`config.mk`:
```
export PLATFORM = asap7
export DESIGN_NAME = mem_port_arbiter
export DESIGN_NICKNAME = d
export VERILOG_FILES = /design/src/rtl/mem_port_arbiter.sv
export SDC_FILE = /design/constraint.sdc
export NUM_CORES = 1
export LEC_CHECK = 0
export BUFFER_PORTS_ARGS = -buffer_cell BUFx2_ASAP7_75t_R
export CORE_UTILIZATION = 34
export CORNER = WC
export DETAILED_ROUTE_END_ITERATION = 6
export SLEW_MARGIN = 40
export SYNTH_ARGS = -nofsm -noshare
export SYNTH_HDL_FRONTEND = slang
export SYNTH_SLANG_ARGS = --single-unit
```
`constraint.sdc`:
```
# times in ps, capacitances in fF
create_clock -name clk -period 540 [get_ports clk]
set_clock_uncertainty 15 [all_clocks]
set_input_delay 54 -clock clk [delete_from_list [all_inputs] [get_ports clk]]
set_output_delay 54 -clock clk [all_outputs]
set_load 3 [all_outputs]
```
`src/rtl/mem_port_arbiter.sv`:
```
// Round-robin arbiter sharing one memory port between instruction fetch and data access.
// Handles byte-lane steering, sign extension, misalignment rejection and a per-access watchdog.
module mem_port_arbiter #(
  parameter int AW      = 32,
  parameter int TIMEOUT = 64
) (
  input  logic          clk,
  input  logic          reset,
  input  logic          if_req,
  input  logic [AW-1:0] if_addr,
  output logic          if_gnt,
  output logic          if_rvalid,
  output logic [31:0]   if_rdata,
  input  logic          dm_req,
  input  logic          dm_we,
  input  logic          dm_byte,
  input  logic [AW-1:0] dm_addr,
  input  logic [31:0]   dm_wdata,
  output logic          dm_gnt,
  output logic          dm_rvalid,
  output logic [31:0]   dm_rdata,
  output logic          dm_err,
  output logic          mem_req,
  output logic          mem_we,
  output logic [3:0]    mem_be,
  output logic [AW-1:0] mem_addr,
  output logic [31:0]   mem_wdata,
  input  logic          mem_ack,
  input  logic [31:0]   mem_rdata,
  output logic          busy
);

  typedef enum logic {IDLE = 1'b0, XFER = 1'b1} state_t;

  // Counter only has to reach TIMEOUT-1; the abort fires on the edge that would make it TIMEOUT.
  localparam int CW = (TIMEOUT > 1) ? $clog2(TIMEOUT) : 1;

  state_t         state_r;
  logic           last_dm_r;
  logic           xfer_dm_r;
  logic           xfer_we_r;
  logic           xfer_byte_r;
  logic [1:0]     xfer_lane_r;
  logic [CW-1:0]  wd_cnt_r;

  logic           pick_dm_s;
  logic           misalign_s;
  logic           timeout_s;
  logic [31:0]    store_data_s;
  logic [31:0]    load_data_s;
  logic           unused_s;

  assign unused_s = ^if_addr[1:0];

  function automatic logic [3:0] lane_be(input logic [1:0] lane);
    case (lane)
      2'd0:    return 4'b0001;
      2'd1:    return 4'b0010;
      2'd2:    return 4'b0100;
      default: return 4'b1000;
    endcase
  endfunction

  function automatic logic [31:0] lane_sext(input logic [31:0] word, input logic [1:0] lane);
    logic [7:0] b;
    case (lane)
      2'd0:    b = word[7:0];
      2'd1:    b = word[15:8];
      2'd2:    b = word[23:16];
      default: b = word[31:24];
    endcase
    return {{24{b[7]}}, b};
  endfunction

  // Arbitration, alignment check, watchdog expiry and data steering.
  always_comb begin
    pick_dm_s    = 1'b0;
    misalign_s   = !dm_byte && (dm_addr[1:0] != 2'b00);
    timeout_s    = 1'b0;
    store_data_s = 32'h0000_0000;
    load_data_s  = mem_rdata;
    if (dm_req && !if_req) begin
      pick_dm_s = 1'b1;
    end else if (dm_req && if_req) begin
      pick_dm_s = !last_dm_r;
    end else begin
      pick_dm_s = 1'b0;
    end
    if (TIMEOUT != 0) begin
      timeout_s = (wd_cnt_r == CW'(TIMEOUT - 1));
    end else begin
      timeout_s = 1'b0;
    end
    if (dm_we) begin
      store_data_s = dm_byte ? {4{dm_wdata[7:0]}} : dm_wdata;
    end else begin
      store_data_s = 32'h0000_0000;
    end
    if (xfer_byte_r) begin
      load_data_s = lane_sext(mem_rdata, xfer_lane_r);
    end else begin
      load_data_s = mem_rdata;
    end
  end

  // Control FSM with all outputs registered; pulse outputs default low every cycle.
  always_ff @(posedge clk or negedge reset) begin
    if (!reset) begin
      state_r     <= IDLE;
      last_dm_r   <= 1'b1;
      xfer_dm_r   <= 1'b0;
      xfer_we_r   <= 1'b0;
      xfer_byte_r <= 1'b0;
      xfer_lane_r <= 2'b00;
      wd_cnt_r    <= '0;
      if_gnt      <= 1'b0;
      if_rvalid   <= 1'b0;
      if_rdata    <= 32'h0000_0000;
      dm_gnt      <= 1'b0;
      dm_rvalid   <= 1'b0;
      dm_rdata    <= 32'h0000_0000;
      dm_err      <= 1'b0;
      mem_req     <= 1'b0;
      mem_we      <= 1'b0;
      mem_be      <= 4'b0000;
      mem_addr    <= '0;
      mem_wdata   <= 32'h0000_0000;
      busy        <= 1'b0;
    end else begin
      if_gnt    <= 1'b0;
      dm_gnt    <= 1'b0;
      if_rvalid <= 1'b0;
      dm_rvalid <= 1'b0;
      dm_err    <= 1'b0;
      case (state_r)
        IDLE: begin
          if (if_req || dm_req) begin
            if (pick_dm_s) begin
              last_dm_r <= 1'b1;
              dm_gnt    <= 1'b1;
              if (misalign_s) begin
                dm_err <= 1'b1;
              end else begin
                state_r     <= XFER;
                busy        <= 1'b1;
                mem_req     <= 1'b1;
                mem_we      <= dm_we;
                mem_be      <= dm_byte ? lane_be(dm_addr[1:0]) : 4'b1111;
                mem_addr    <= {dm_addr[AW-1:2], 2'b00};
                mem_wdata   <= store_data_s;
                xfer_dm_r   <= 1'b1;
                xfer_we_r   <= dm_we;
                xfer_byte_r <= dm_byte;
                xfer_lane_r <= dm_addr[1:0];
                wd_cnt_r    <= '0;
              end
            end else begin
              last_dm_r   <= 1'b0;
              if_gnt      <= 1'b1;
              state_r     <= XFER;
              busy        <= 1'b1;
              mem_req     <= 1'b1;
              mem_we      <= 1'b0;
              mem_be      <= 4'b1111;
              mem_addr    <= {if_addr[AW-1:2], 2'b00};
              mem_wdata   <= 32'h0000_0000;
              xfer_dm_r   <= 1'b0;
              xfer_we_r   <= 1'b0;
              xfer_byte_r <= 1'b0;
              xfer_lane_r <= 2'b00;
              wd_cnt_r    <= '0;
            end
          end
        end
        XFER: begin
          if (mem_ack) begin
            state_r <= IDLE;
            busy    <= 1'b0;
            mem_req <= 1'b0;
            if (xfer_dm_r) begin
              dm_rvalid <= 1'b1;
              dm_rdata  <= xfer_we_r ? 32'h0000_0000 : load_data_s;
            end else begin
              if_rvalid <= 1'b1;
              if_rdata  <= mem_rdata;
            end
          end else if (timeout_s) begin
            // Abandoned fetch still completes its handshake, with zero data and an error flag.
            state_r <= IDLE;
            busy    <= 1'b0;
            mem_req <= 1'b0;
            dm_err  <= 1'b1;
            if (!xfer_dm_r) begin
              if_rvalid <= 1'b1;
              if_rdata  <= 32'h0000_0000;
            end
          end else begin
            wd_cnt_r <= wd_cnt_r + CW'(1);
          end
        end
        default: begin
          state_r <= IDLE;
          busy    <= 1'b0;
          mem_req <= 1'b0;
        end
      endcase
    end
  end

endmodule

```
---- Yosys cells after proc, flatten, opt, wreduce, memory -nomap -nowiden ----
Index checks and enable logic that the tools add are counted.
W data, S select, Z words.
operators by class
  mux-type cells .......................... 63
  bitwise logic cells ..................... 2
  eq/ne operators ......................... 11
  reductions and logical operators ........ 17
  add/sub/neg operators ................... 1
operators by type and width
  kind                   count
  $mux W32               12
  $mux W1                35
  $mux W6                5
  $pmux W8 S3            1
  $mux W4                3
  $pmux W4 S3            1
  $pmux W6 S2            1
  $reduce_and A3 Y1      4
  $ne A2 B2 Y1 const B   4
  $add A6 B1 Y6 const B  1
  $eq A6 B6 Y1 const B   1
  $pmux W1 S2            3
  $eq A2 B1 Y1 const B   2
  $eq A2 B2 Y1 const B   2
  $logic_not A2 Y1       2
  $mux W2                2
  $reduce_and A4 Y1      1
  $reduce_bool A2 Y1     2
  $logic_and A1 B1 Y1    3
  $logic_not A1 Y1       3
  $ne A3 B2 Y1 const B   1
  $ne A3 B3 Y1 const B   1
  $not A1 Y1             2
  $reduce_and A2 Y1      1
  $logic_or A1 B1 Y1     1
word-level totals
  bits in registers ....................... 151
  input port bits ......................... 135

---- Logic depth before layout (Yosys ltp) ----
Gate-level depths: netlist of run 1.
  depth in word-level cells ............... 6
  gate-level depth with buffers ........... 8
  depth with buffers taken out ............ 5

---- Least setup slack after synthesis of run 1 ----
No wires, ideal clock.
  path kind ............................... register to register
  start ................................... register wd_cnt_r[0]
  end ..................................... register if_rdata[12]
  setup slack ............................. 132.1 ps
  path buffers ............................ 2
  stages on the path, launching flop included .. 8
  arrival ................................. 382.0 ps
  clock period less this slack ............ 407.9 ps
  data required time ...................... 514.1 ps
  cells stage by stage .................... DFFASRHQNx1 OR3x2 NOR2x2 OA21x2 NAND2x2 BUFx6f AO32x1 BUFx3
on the way
  longest elaborated chain between the ends .. 3
ends and longest elaborated chain
  what                                 RTL line  text
  from (decl)                          44        logic [CW-1:0] wd_cnt_r;
  from (signal assigned)               198       wd_cnt_r <= wd_cnt_r + CW'(1);
  $eq A6 B6 Y1                         90        timeout_s = (wd_cnt_r == CW'(TIMEOUT - 1));
  $reduce_bool A2 Y1 (no source line)  -
  $reduce_and A3 Y1 (no source line)   -
  to (signal assigned)                 185       if_rdata <= mem_rdata;
  to (decl)                            13        output logic [31:0] if_rdata,
Every way passes these cells.
A chain may end at the register's enable or synchronous reset.

---- Final worst setup path of run 1 ----
  start ................................... register state_r
  end ..................................... register mem_wdata[1]
on the way
  longest elaborated chain between the ends .. 2
ends and longest elaborated chain
  what                                RTL line  text
  from (decl)                         38        state_t state_r;
  from (signal assigned)              109       state_r <= IDLE;
  from (signal assigned)              144       state_r <= XFER;
  from (signal assigned)              160       state_r <= XFER;
  $not A1 Y1 (no source line)         -
  $reduce_and A3 Y1 (no source line)  -
  to (signal assigned)                150       mem_wdata <= store_data_s;
  to (decl)                           27        output logic [31:0] mem_wdata,
Every way passes these cells.

==> results.py, run 1 <==
metrics = {
    "floorplan": {
        "die_w_um": 20.3,
        "row_count": 67,
        "die_h_um": 20.3,
        "ios": 275,
        "die_area_um2": 411,
        "core-area_um2": 329,
        "initial_core_util_pct": 34.5,
    },
    "synthesis": {
        "yosysTopAreaCell": "DFFASRHQNx1",
        "ys_warn_count": 1,
        "synth.area.top_cells": "DFFASRHQNx1 50%, INVx1 6.7%, AND2x2 5.6%",
        "syn_area_per_cell_um2": 0.144,
        "ys_ff_latch": 149,
        "synth_cell_types": 36,
        "synth_top_area_share_pct": 49.8,
        "synth_area_um2": 114,
        "syn_inst": 787,
        "synth-seq-area-share_pct": 49.8,
    },
    "drt": {
        "vias_per_cell": 6.40,
        "drt_iter0_markers": 193,
        "dr.pass1.iters": 4,
        "antenna_left": 0,
        "via_count": 9538,
        "wirelength_um": 3020,
        "wl_per_cell_um": 2.03,
        "drc": 0,
    },
    "cts": {
        "cts_buffers": 17,
        "clockBufferDepth": 2,
        "clock-sinks": 149,
        "clk_pin_slew_ps": 26,
        "h-tree-depth": 4,
        "cts_setup_buffers": 0,
        "cts_tree": "done",
        "clock_latency_ps": 125,
        "clock-root-buffer": "BUFx4",
    },
    "layout": {
        "fin_nets": 1478,
        "drive_gt1_share_pct": 49.2,
        "fillers": 1753,
        "antenna_cells": 0,
        "design_area_um2": 158,
        "syn_to_final_growth_pct": 39.5,
    },
    "critical_path": {
        "crit_slowest_cell": "DFFASRHQNx1",
        "cp_data_required_time_ps": 616,
        "worstPathMaxFanout": 23,
        "cp-start-kind": "register",
        "cp_cell_sequence": "OAI21x1 -> AOI21x1 -> AND3x1 -> BUFx6f -> AO22x2 -> BUFx2",
        "critPathKind": "register to register",
        "cpPeakStageDelay_ps": 110,
        "startpoint": "state_r",
        "r2r-start": "state_r",
        "critPathCaptureType": "register",
        "arrival_ps": 560,
    },
    "global_routing": {
        "grt_use_total_pct": 8.97,
        "grt_max_degree": 37,
        "grt_pass1_vias": 8823,
        "grt-ovfl-total": 0,
        "grt_pass1_wl_um": 4680,
    },
    "sta": {
        "worstMarginPinSlew_ps": 182,
        "drv_slew": 0,
        "fin_crit_ps": 484,
        "tns_ps": 0,
        "rsz0062_at_grt": "no",
        "period_share_pct": 89.7,
        "fin_hold_ws_ps": 5.74,
        "setup_viol": 0,
        "timing.final.ws_setup_ps": 55.8,
        "max_slew_margin_pct": 43.2,
        "hold_violations": 0,
        "fmax_ghz": 2.07,
    },
    "outcome": {
        "status": "completed",
    },
    "placement": {
        "dp_slack_ps": 78.7,
        "finalWeightedCongestion": 0.559,
        "postPlaceCellArea_um2": 138,
        "portBuffers": 270,
        "dp_hpwl_um": 2150,
    },
    "power_and_ir_drop": {
        "cellLeakagePower_nw": 1590,
        "power_density_nw_per_um2": 7860,
        "total_power_mw": 1.24,
        "vdd_drop_max_mv": 2.19,
    },
    "worst_hold_path": {
        "min_from": "mem_rdata[1]",
        "min-delay-path-class": "input port to register",
    },
    "run": {
        "maxCapViolations": 0,
    },
}
-- layout make-up --
cell class	count	area, µm²	area share (%)
tie	151	6.60	4.17
inverter	177	7.77	4.91
tap	134	3.91	2.47
timing repair buffer	475	36.5	23.0
clock buffer	18	3.57	2.26
multi-input combinational	372	41.3	26.1
clock inverter	14	2.25	1.42
sequential	149	56.5	35.7
-- timing repair --
| item | in CTS | in global routing |
|---|---|---|
| gates resized for setup | 0 | 0 |
| hold endpoints to repair | 184 | 32 |
| hold buffers | 162 | 13 |
-- cell families after synthesis --
| logic type | count (synthesis) | share of synthesized area [%] |
|---|---|---|
| other cells | 2 | 0.0771 |
| simple gates | 133 | 10.5 |
| buf+inv | 264 | 13.8 |
| xor+xnor | 2 | 0.283 |
| compound gates | 237 | 25.6 |
| flops | 149 | 49.8 |
-- worst max-delay path, delay by kind of cell, from the launching register on --
kind | cells | cell delay (ps)
AOI/OAI and AO/OA | 3 | 138
and+or+nand+nor | 1 | 91
DFF | 1 | 110
buffers and inverters | 2 | 89
-- per-stage QoR --
step                      cells  util, %
final                      1490     48.1
after global routing       1490     48.1
after CTS                  1469     47.4
after detailed placement   1275     42.0
after global placement     1273     41.8
after floorplan             936        -
-- flip-flops by register name, summed over array words and instances (netlist names), 2 cells and up --
name,cells
mem_wdata,32
mem_addr,30
wd_cnt_r,6
if_rdata,32
mem_be,4
dm_rdata,32
xfer_lane_r,2
-- where the power goes --
group          leakage, nW  internal, mW  switching, mW  total [mW]
clock network         97.4         0.121          0.114       0.235
registers              336         0.378         0.0510       0.429
logic                 1150         0.257          0.322       0.580
-- worst paths after layout --
check	to	slack [ps]	depth (start not counted)
min in group asynchronous	mem_wdata[22]	16	5
hold / removal	if_rdata[1]	6	4
setup / recovery	mem_wdata[1]	56	6
hold reg to reg	dm_rdata[0]	67	1
setup reg to reg	mem_wdata[1]	56	6
max in group asynchronous	dm_rdata[8]	280	7
-- metal layers --
metal	GRT usage, %	routed length (µm)	vias to the layer above
M7	0	0	-
M6	0	0	2
M5	2.83	140	2
M4	4.12	385	145
M3	16.6	1340	685
M2	20.7	1160	5201
M1	-	-	3503
-- synth_stat cells (all sizes together) --
| master | number |
|---|---|
| NAND2 | 12 |
| BUF | 87 |
| TIELO | 1 |
| OA21 | 42 |
| OAI22 | 40 |
| AOI21 | 28 |
| AO32 | 33 |
| NOR2 | 3 |
| AND3 | 5 |
| AND2 | 74 |
| AO21 | 17 |
| OR2 | 1 |
| OAI21 | 29 |
| OR3 | 36 |
| XOR2 | 2 |
| OA211 | 1 |
| AOI22 | 7 |
| DFFASRHQN | 149 |
| INV | 177 |
| OR4 | 2 |
| AO22 | 39 |
| TIEHI | 1 |
| AO211 | 1 |
-- cell usage in the layout, fill, tap and decap left out, types with 9 or more instances in the layout --
cell type	count
OA21x2	42
NAND2x1	10
OAI22x1	40
BUFx10	17
BUFx6f	11
DFFASRHQNx1	149
INVx1	175
AO22x2	30
BUFx2	453
AO22x1	9
AND2x2	73
AO32x1	33
AO21x1	16
OR3x1	34
AOI21x1	28
OAI21x1	29
TIEHIx1	149
Power figures use the tool's default switching activity.
==> run 2, diff against run 1 <==
==> constraint.sdc (replaced) <==
# times in ps, capacitances in fF
create_clock -name clk -period 400 [get_ports clk]
set_clock_uncertainty 15 [all_clocks]
set_input_delay 40 -clock clk [delete_from_list [all_inputs] [get_ports clk]]
set_output_delay 40 -clock clk [all_outputs]
set_load 3 [all_outputs]
==> run 2 against run 1 <==
- combinational power is 39% higher
- total power grew 37%
- count of clock-buffer cells in the layout grew 1
- flip-flop and latch count is the same
==> results.py, run 2 (synthesized netlist as in run 1, its figures left out) <==
metrics = {
    "sta": {
        "period_share_pct": 99.1,
        "worstMarginPinSlew_ps": 166,
        "max_slew_margin_pct": 48.2,
        "rsz0062_at_grt": "yes",
        "fmax_ghz": 2.52,
        "setup_viol": 0,
        "fin_hold_ws_ps": 7.40,
        "drv_slew": 0,
        "timing.final.ws_setup_ps": 3.75,
        "hold_violations": 0,
        "tns_ps": 0,
        "fin_crit_ps": 396,
    },
    "drt": {
        "wl_m4_um": 384,
        "wirelength_um": 3190,
        "drc": 0,
        "m3_length_um": 1510,
        "via_count": 9797,
        "antenna_left": 0,
        "dr.pass1.iters": 4,
        "wl_m2_um": 1170,
        "drt_iter0_markers": 173,
        "vias_per_cell": 6.16,
        "wl_per_cell_um": 2.01,
    },
    "placement": {
        "portBuffers": 270,
        "finalWeightedCongestion": 0.560,
        "dp_slack_ps": -6.70,
        "dp_hpwl_um": 2170,
        "postPlaceCellArea_um2": 140,
        "dp_cells": 1293,
    },
    "power_and_ir_drop": {
        "p_comb_share_pct": 47.5,
        "power_density_nw_per_um2": 10300,
        "p_int_mw": 1.03,
        "p_clk_share_pct": 18.8,
        "vdd_drop_max_mv": 2.95,
        "swShare_pct": 39.2,
        "p_sw_mw": 0.666,
        "total_power_mw": 1.70,
        "cellLeakagePower_nw": 1650,
        "p_seq_share_pct": 33.7,
    },
    "floorplan": {
        "die_h_um": 20.3,
        "row_count": 67,
        "initial_core_util_pct": 34.5,
        "ios": 275,
        "core-area_um2": 329,
        "die_w_um": 20.3,
        "die_area_um2": 411,
    },
    "cts": {
        "clock_latency_ps": 125,
        "cts_tree": "done",
        "clock-sinks": 149,
        "clk_pin_slew_ps": 26,
        "clockBufferDepth": 2,
        "h-tree-depth": 4,
        "cts_buffers": 17,
        "clock-root-buffer": "BUFx4",
    },
    "global_routing": {
        "grt_pass1_wl_um": 4950,
        "grt-ovfl-total": 0,
        "grt_use_total_pct": 9.52,
        "grt_pass1_vias": 9511,
        "grt_max_degree": 57,
    },
    "layout": {
        "fin_nets": 1578,
        "largestRegisters": "dm_rdata x32, if_rdata x32, mem_wdata x32",
        "fillers": 1638,
        "drive_gt1_share_pct": 52.7,
        "regArea_um2": 56.5,
        "syn_to_final_growth_pct": 45.3,
        "antenna_cells": 0,
        "layout_commonest_cell": "BUFx2",
        "finalNonFillerCells": 1590,
        "multi_input_area_um2": 41.5,
        "fin_util_pct": 50.1,
        "most-common-layout-cells": "553 x BUFx2, 174 x INVx1, 149 x DFFASRHQNx1, 149 x TIEHIx1, 73 x AND2x2",
        "design_area_um2": 165,
    },
    "critical_path": {
        "worstPathMaxFanout": 13,
        "cpPeakStageDelay_ps": 99,
        "critPathCaptureType": "register",
        "crit_family": "compound AO/OA/AOI/OAI gates",
        "cp_data_required_time_ps": 468,
        "arrival_ps": 465,
        "path_buf_inv": 2,
        "critPathKind": "register to register",
        "cp-start-kind": "register",
        "crit_slowest_cell": "DFFASRHQNx1",
        "cp_cell_sequence": "BUFx3 -> AND2x4 -> AO211x2 -> OA211x2 -> BUFx6f -> AOI21x1 -> OAI22x1",
    },
    "outcome": {
        "status": "completed",
    },
    "worst_hold_path": {
        "min-delay-path-class": "input port to register",
    },
    "run": {
        "maxCapViolations": 0,
    },
}
run 2: final timing paths:
path,from,slack [ps],endpoint,cells after the start
min reg2reg,dm_rdata[17],67,dm_rdata[17],1
min in group asynchronous,reset,26,mem_addr[5],6
max,xfer_lane_r[0],4,dm_rdata[23],7
max in group asynchronous,reset,226,last_dm_r,6
min,dm_wdata[21],7,mem_wdata[21],6
max reg2reg,xfer_lane_r[0],4,dm_rdata[23],7
run 2: power by group through the flow:
stage	registers (mW)	logic, mW	clock network, mW
2_1_floorplan	0.577	0.591	0
3_3_place_gp	0.578	0.761	0
3_5_place_dp	0.580	0.764	0
4_1_cts	0.573	0.807	0.325
5_1_grt	0.580	0.850	0.337
6_report	0.573	0.808	0.319
run 2: worst register-to-register path, delay by kind of cell (launching register included):
family,cells,stage delay [ps]
buffers and inverters,2,81
AO/OA/AOI/OAI,4,133
AND/OR/NAND/NOR,1,26
flip-flops,1,99
run 2: cell type report:
type	count	share of cell area, %
Clock buffer	19	2.21
Clock inverter	13	1.22
Inverter	177	4.72
Multi-Input combinational cell	373	25.1
Sequential cell	149	34.2
Tap cell	134	2.37
Tie cell	151	4.00
Timing Repair Buffer	574	26.1
run 2: metal layers:
| metal | up-vias | part of all wire, % | global-route usage, % |
|---|---|---|---|
| M6 | 0 | 0 | 0 |
| M4 | 152 | 12 | 4.29 |
| M5 | 0 | 4.2 | 2.83 |
| M2 | 5287 | 37 | 21.0 |
| M7 | - | 0 | 0 |
| M1 | 3704 | - | - |
| M3 | 654 | 47 | 18.6 |
run 2: repair_timing:
item	CTS	global route
setup buffers	1	4
endpoints found under the setup margin	60	52
hold endpoints to repair	201	7
cloned	1	0
hold buffers	253	6
pin swaps	0	2
==> run 3, diff against run 2 <==
==> constraint.sdc (replaced) <==
# times in ps, capacitances in fF
create_clock -name clk -period 370 [get_ports clk]
set_clock_uncertainty 15 [all_clocks]
set_input_delay 37 -clock clk [delete_from_list [all_inputs] [get_ports clk]]
set_output_delay 37 -clock clk [all_outputs]
set_load 3 [all_outputs]
==> run 3 against run 2 <==
- critical path depth decreased by 1
- global-route usage increased by 0.36 points
- the flow now finishes with violations (setup timing)
- largest cell class unchanged
- wire length increased by 6.9%
- sequential power increased by 8.4%
- highest routed layer unchanged
- cell count increased by 2.8%
- total power increased by 11%
- core utilization increased by 1.3 points
==> results.py, run 3 (synthesized netlist as in run 1, its figures left out) <==
metrics = {
    "critical_path": {
        "cp_cell_sequence": "OR3x2 -> BUFx3 -> OR2x2 -> OR4x1 -> OA21x2 -> OAI22x1",
        "startpoint": "wd_cnt_r[1]",
        "worstRegToRegCells": 6,
        "arrival_ps": 460,
        "cp-endpoint": "wd_cnt_r[5]",
        "r2r-start": "wd_cnt_r[1]",
        "worstPathMaxFanout": 3,
        "cp_data_required_time_ps": 442,
        "critPathCaptureType": "register",
        "cp-start-kind": "register",
        "r2r_slack_ps": -17,
        "crit_slowest_cell": "DFFASRHQNx1",
        "cpPeakStageDelay_ps": 96,
        "critPathKind": "register to register",
        "reg2reg_to": "wd_cnt_r[5]",
    },
    "drt": {
        "wirelength_um": 3410,
        "via_count": 10300,
        "wl_per_cell_um": 2.09,
        "antenna_left": 0,
        "dr.pass1.iters": 4,
        "vias_per_cell": 6.30,
        "drt_iter0_markers": 174,
        "drc": 0,
    },
    "sta": {
        "fin_hold_ws_ps": 7.28,
        "tns_ps": -305,
        "max_slew_margin_pct": 43.1,
        "drv_slew": 0,
        "timing.final.ws_setup_ps": -17.3,
        "setup_viol": 49,
        "hold_violations": 0,
        "rsz0062_at_grt": "yes",
        "period_share_pct": 105,
        "worstMarginPinSlew_ps": 182,
        "fmax_ghz": 2.58,
        "fin_crit_ps": 387,
    },
    "floorplan": {
        "ios": 275,
        "die_h_um": 20.3,
        "die_area_um2": 411,
        "core-area_um2": 329,
        "die_w_um": 20.3,
        "initial_core_util_pct": 34.5,
        "row_count": 67,
    },
    "layout": {
        "multi_input_area_um2": 42.2,
        "fillers": 1672,
        "syn_to_final_growth_pct": 49.2,
        "design_area_um2": 169,
        "largestRegisters": "dm_rdata x32, if_rdata x32, mem_wdata x32",
        "fin_nets": 1623,
        "drive_gt1_share_pct": 54.2,
        "antenna_cells": 0,
        "finalNonFillerCells": 1635,
        "regArea_um2": 56.5,
        "layout_commonest_cell": "BUFx2",
        "most-common-layout-cells": "580 x BUFx2, 174 x INVx1, 149 x DFFASRHQNx1, 149 x TIEHIx1, 73 x AND2x2",
    },
    "global_routing": {
        "grt_max_degree": 51,
        "grt_pass1_vias": 9514,
        "grt_use_total_pct": 9.88,
        "grt-ovfl-total": 0,
        "grt_pass1_wl_um": 5130,
    },
    "cts": {
        "clock-root-buffer": "BUFx4",
        "clk_pin_slew_ps": 23,
        "clock_latency_ps": 123,
        "cts_tree": "done",
        "clock-sinks": 149,
        "cts_buffers": 17,
        "h-tree-depth": 4,
        "clockBufferDepth": 2,
    },
    "outcome": {
        "violations": "setup timing",
        "status": "complete, but fails checks",
    },
    "placement": {
        "finalWeightedCongestion": 0.550,
        "dp_cells": 1310,
        "portBuffers": 270,
        "postPlaceCellArea_um2": 142,
        "dp_hpwl_um": 2260,
    },
    "power_and_ir_drop": {
        "vdd_drop_max_mv": 3.62,
        "power_density_nw_per_um2": 11200,
        "cellLeakagePower_nw": 1760,
    },
    "worst_hold_path": {
        "min-delay-path-class": "input port to register",
    },
    "run": {
        "maxCapViolations": 0,
    },
}
[run 3: changes by cell type in the layout (fill, tap and decap cells not counted), moves of 3 or more]
cell	previous run	this run
NAND2x2	3	6
BUFx10	17	22
BUFx6f	12	21
BUFx2	553	580
BUFx3	6	9
CKINVDCx5p33	3	0
[run 3: final cells by class]
cell class / instances / share of cell area (%)
Clock inverter: 8 / 0.430
Inverter: 177 / 4.60
Timing Repair Buffer: 615 / 27.8
Multi-Input combinational cell: 377 / 24.9
Clock buffer: 24 / 2.68
Sequential cell: 149 / 33.4
Tap cell: 134 / 2.31
Tie cell: 151 / 3.90
[run 3: worst max-delay path, delay by kind of cell (launching register included)]
| kind | cells | cell delay [ps] |
|---|---|---|
| compound gates | 2 | 49 |
| buf+inv | 1 | 33 |
| simple gates | 3 | 159 |
| flops | 1 | 96 |
[run 3: timing repair]
| action | 4_1_cts | 5_1_grt |
|---|---|---|
| pin swaps | 5 | 14 |
| setup buffers | 5 | 6 |
| endpoints found under the hold margin | 271 | 8 |
| cloned | 2 | 5 |
| setup endpoints to repair | 65 | 94 |
| hold buffers | 267 | 8 |
[run 3: stage by stage]
stage	power [mW]	util, %	worst slack (ps)
final	1.90	51.4	-17.3
after global routing	1.97	51.4	-25.1
after CTS	1.88	50.9	-16.6
after detailed placement	1.48	43.1	-22.4
after global placement	1.47	43.1	-15.4
after floorplan	1.27	-	-35.4
[run 3: worst min-delay path by stage]
| stage | start | to | slack [ps] | cells after the start |
|---|---|---|---|---|
| 6_report | dm_wdata[26] | mem_wdata[26] | 7 | 6 |
| 5_1_grt | dm_wdata[26] | mem_wdata[26] | 1 | 6 |
| 4_1_cts | dm_wdata[15] | mem_wdata[15] | 0.04 | 6 |
| 3_5_place_dp | reset | if_rdata[25] | 44 | 1 |
| 3_3_place_gp | reset | if_rdata[25] | 44 | 1 |
| 2_1_floorplan | reset | last_dm_r | -21 | 0 |
[run 3: power breakdown]
part	total, mW	internal (mW)	leakage (nW)	switching, mW
sequential	0.621	0.552	336	0.0683
clock	0.357	0.206	105	0.151
combinational	0.918	0.412	1320	0.504
total	1.90	1.17	1760	0.724
[run 3: layer usage]
layer  wire [µm]  track usage [%]  share of wire (%)  vias up
M1             -                -                  -     3799
M2          1190             22.1                 35     5584
M3          1640             19.5                 48      789
M4           466             4.53                 14      130
M5           114             2.36                3.3        0
M6             0                0                  0        0
M7             0                0                  0        -
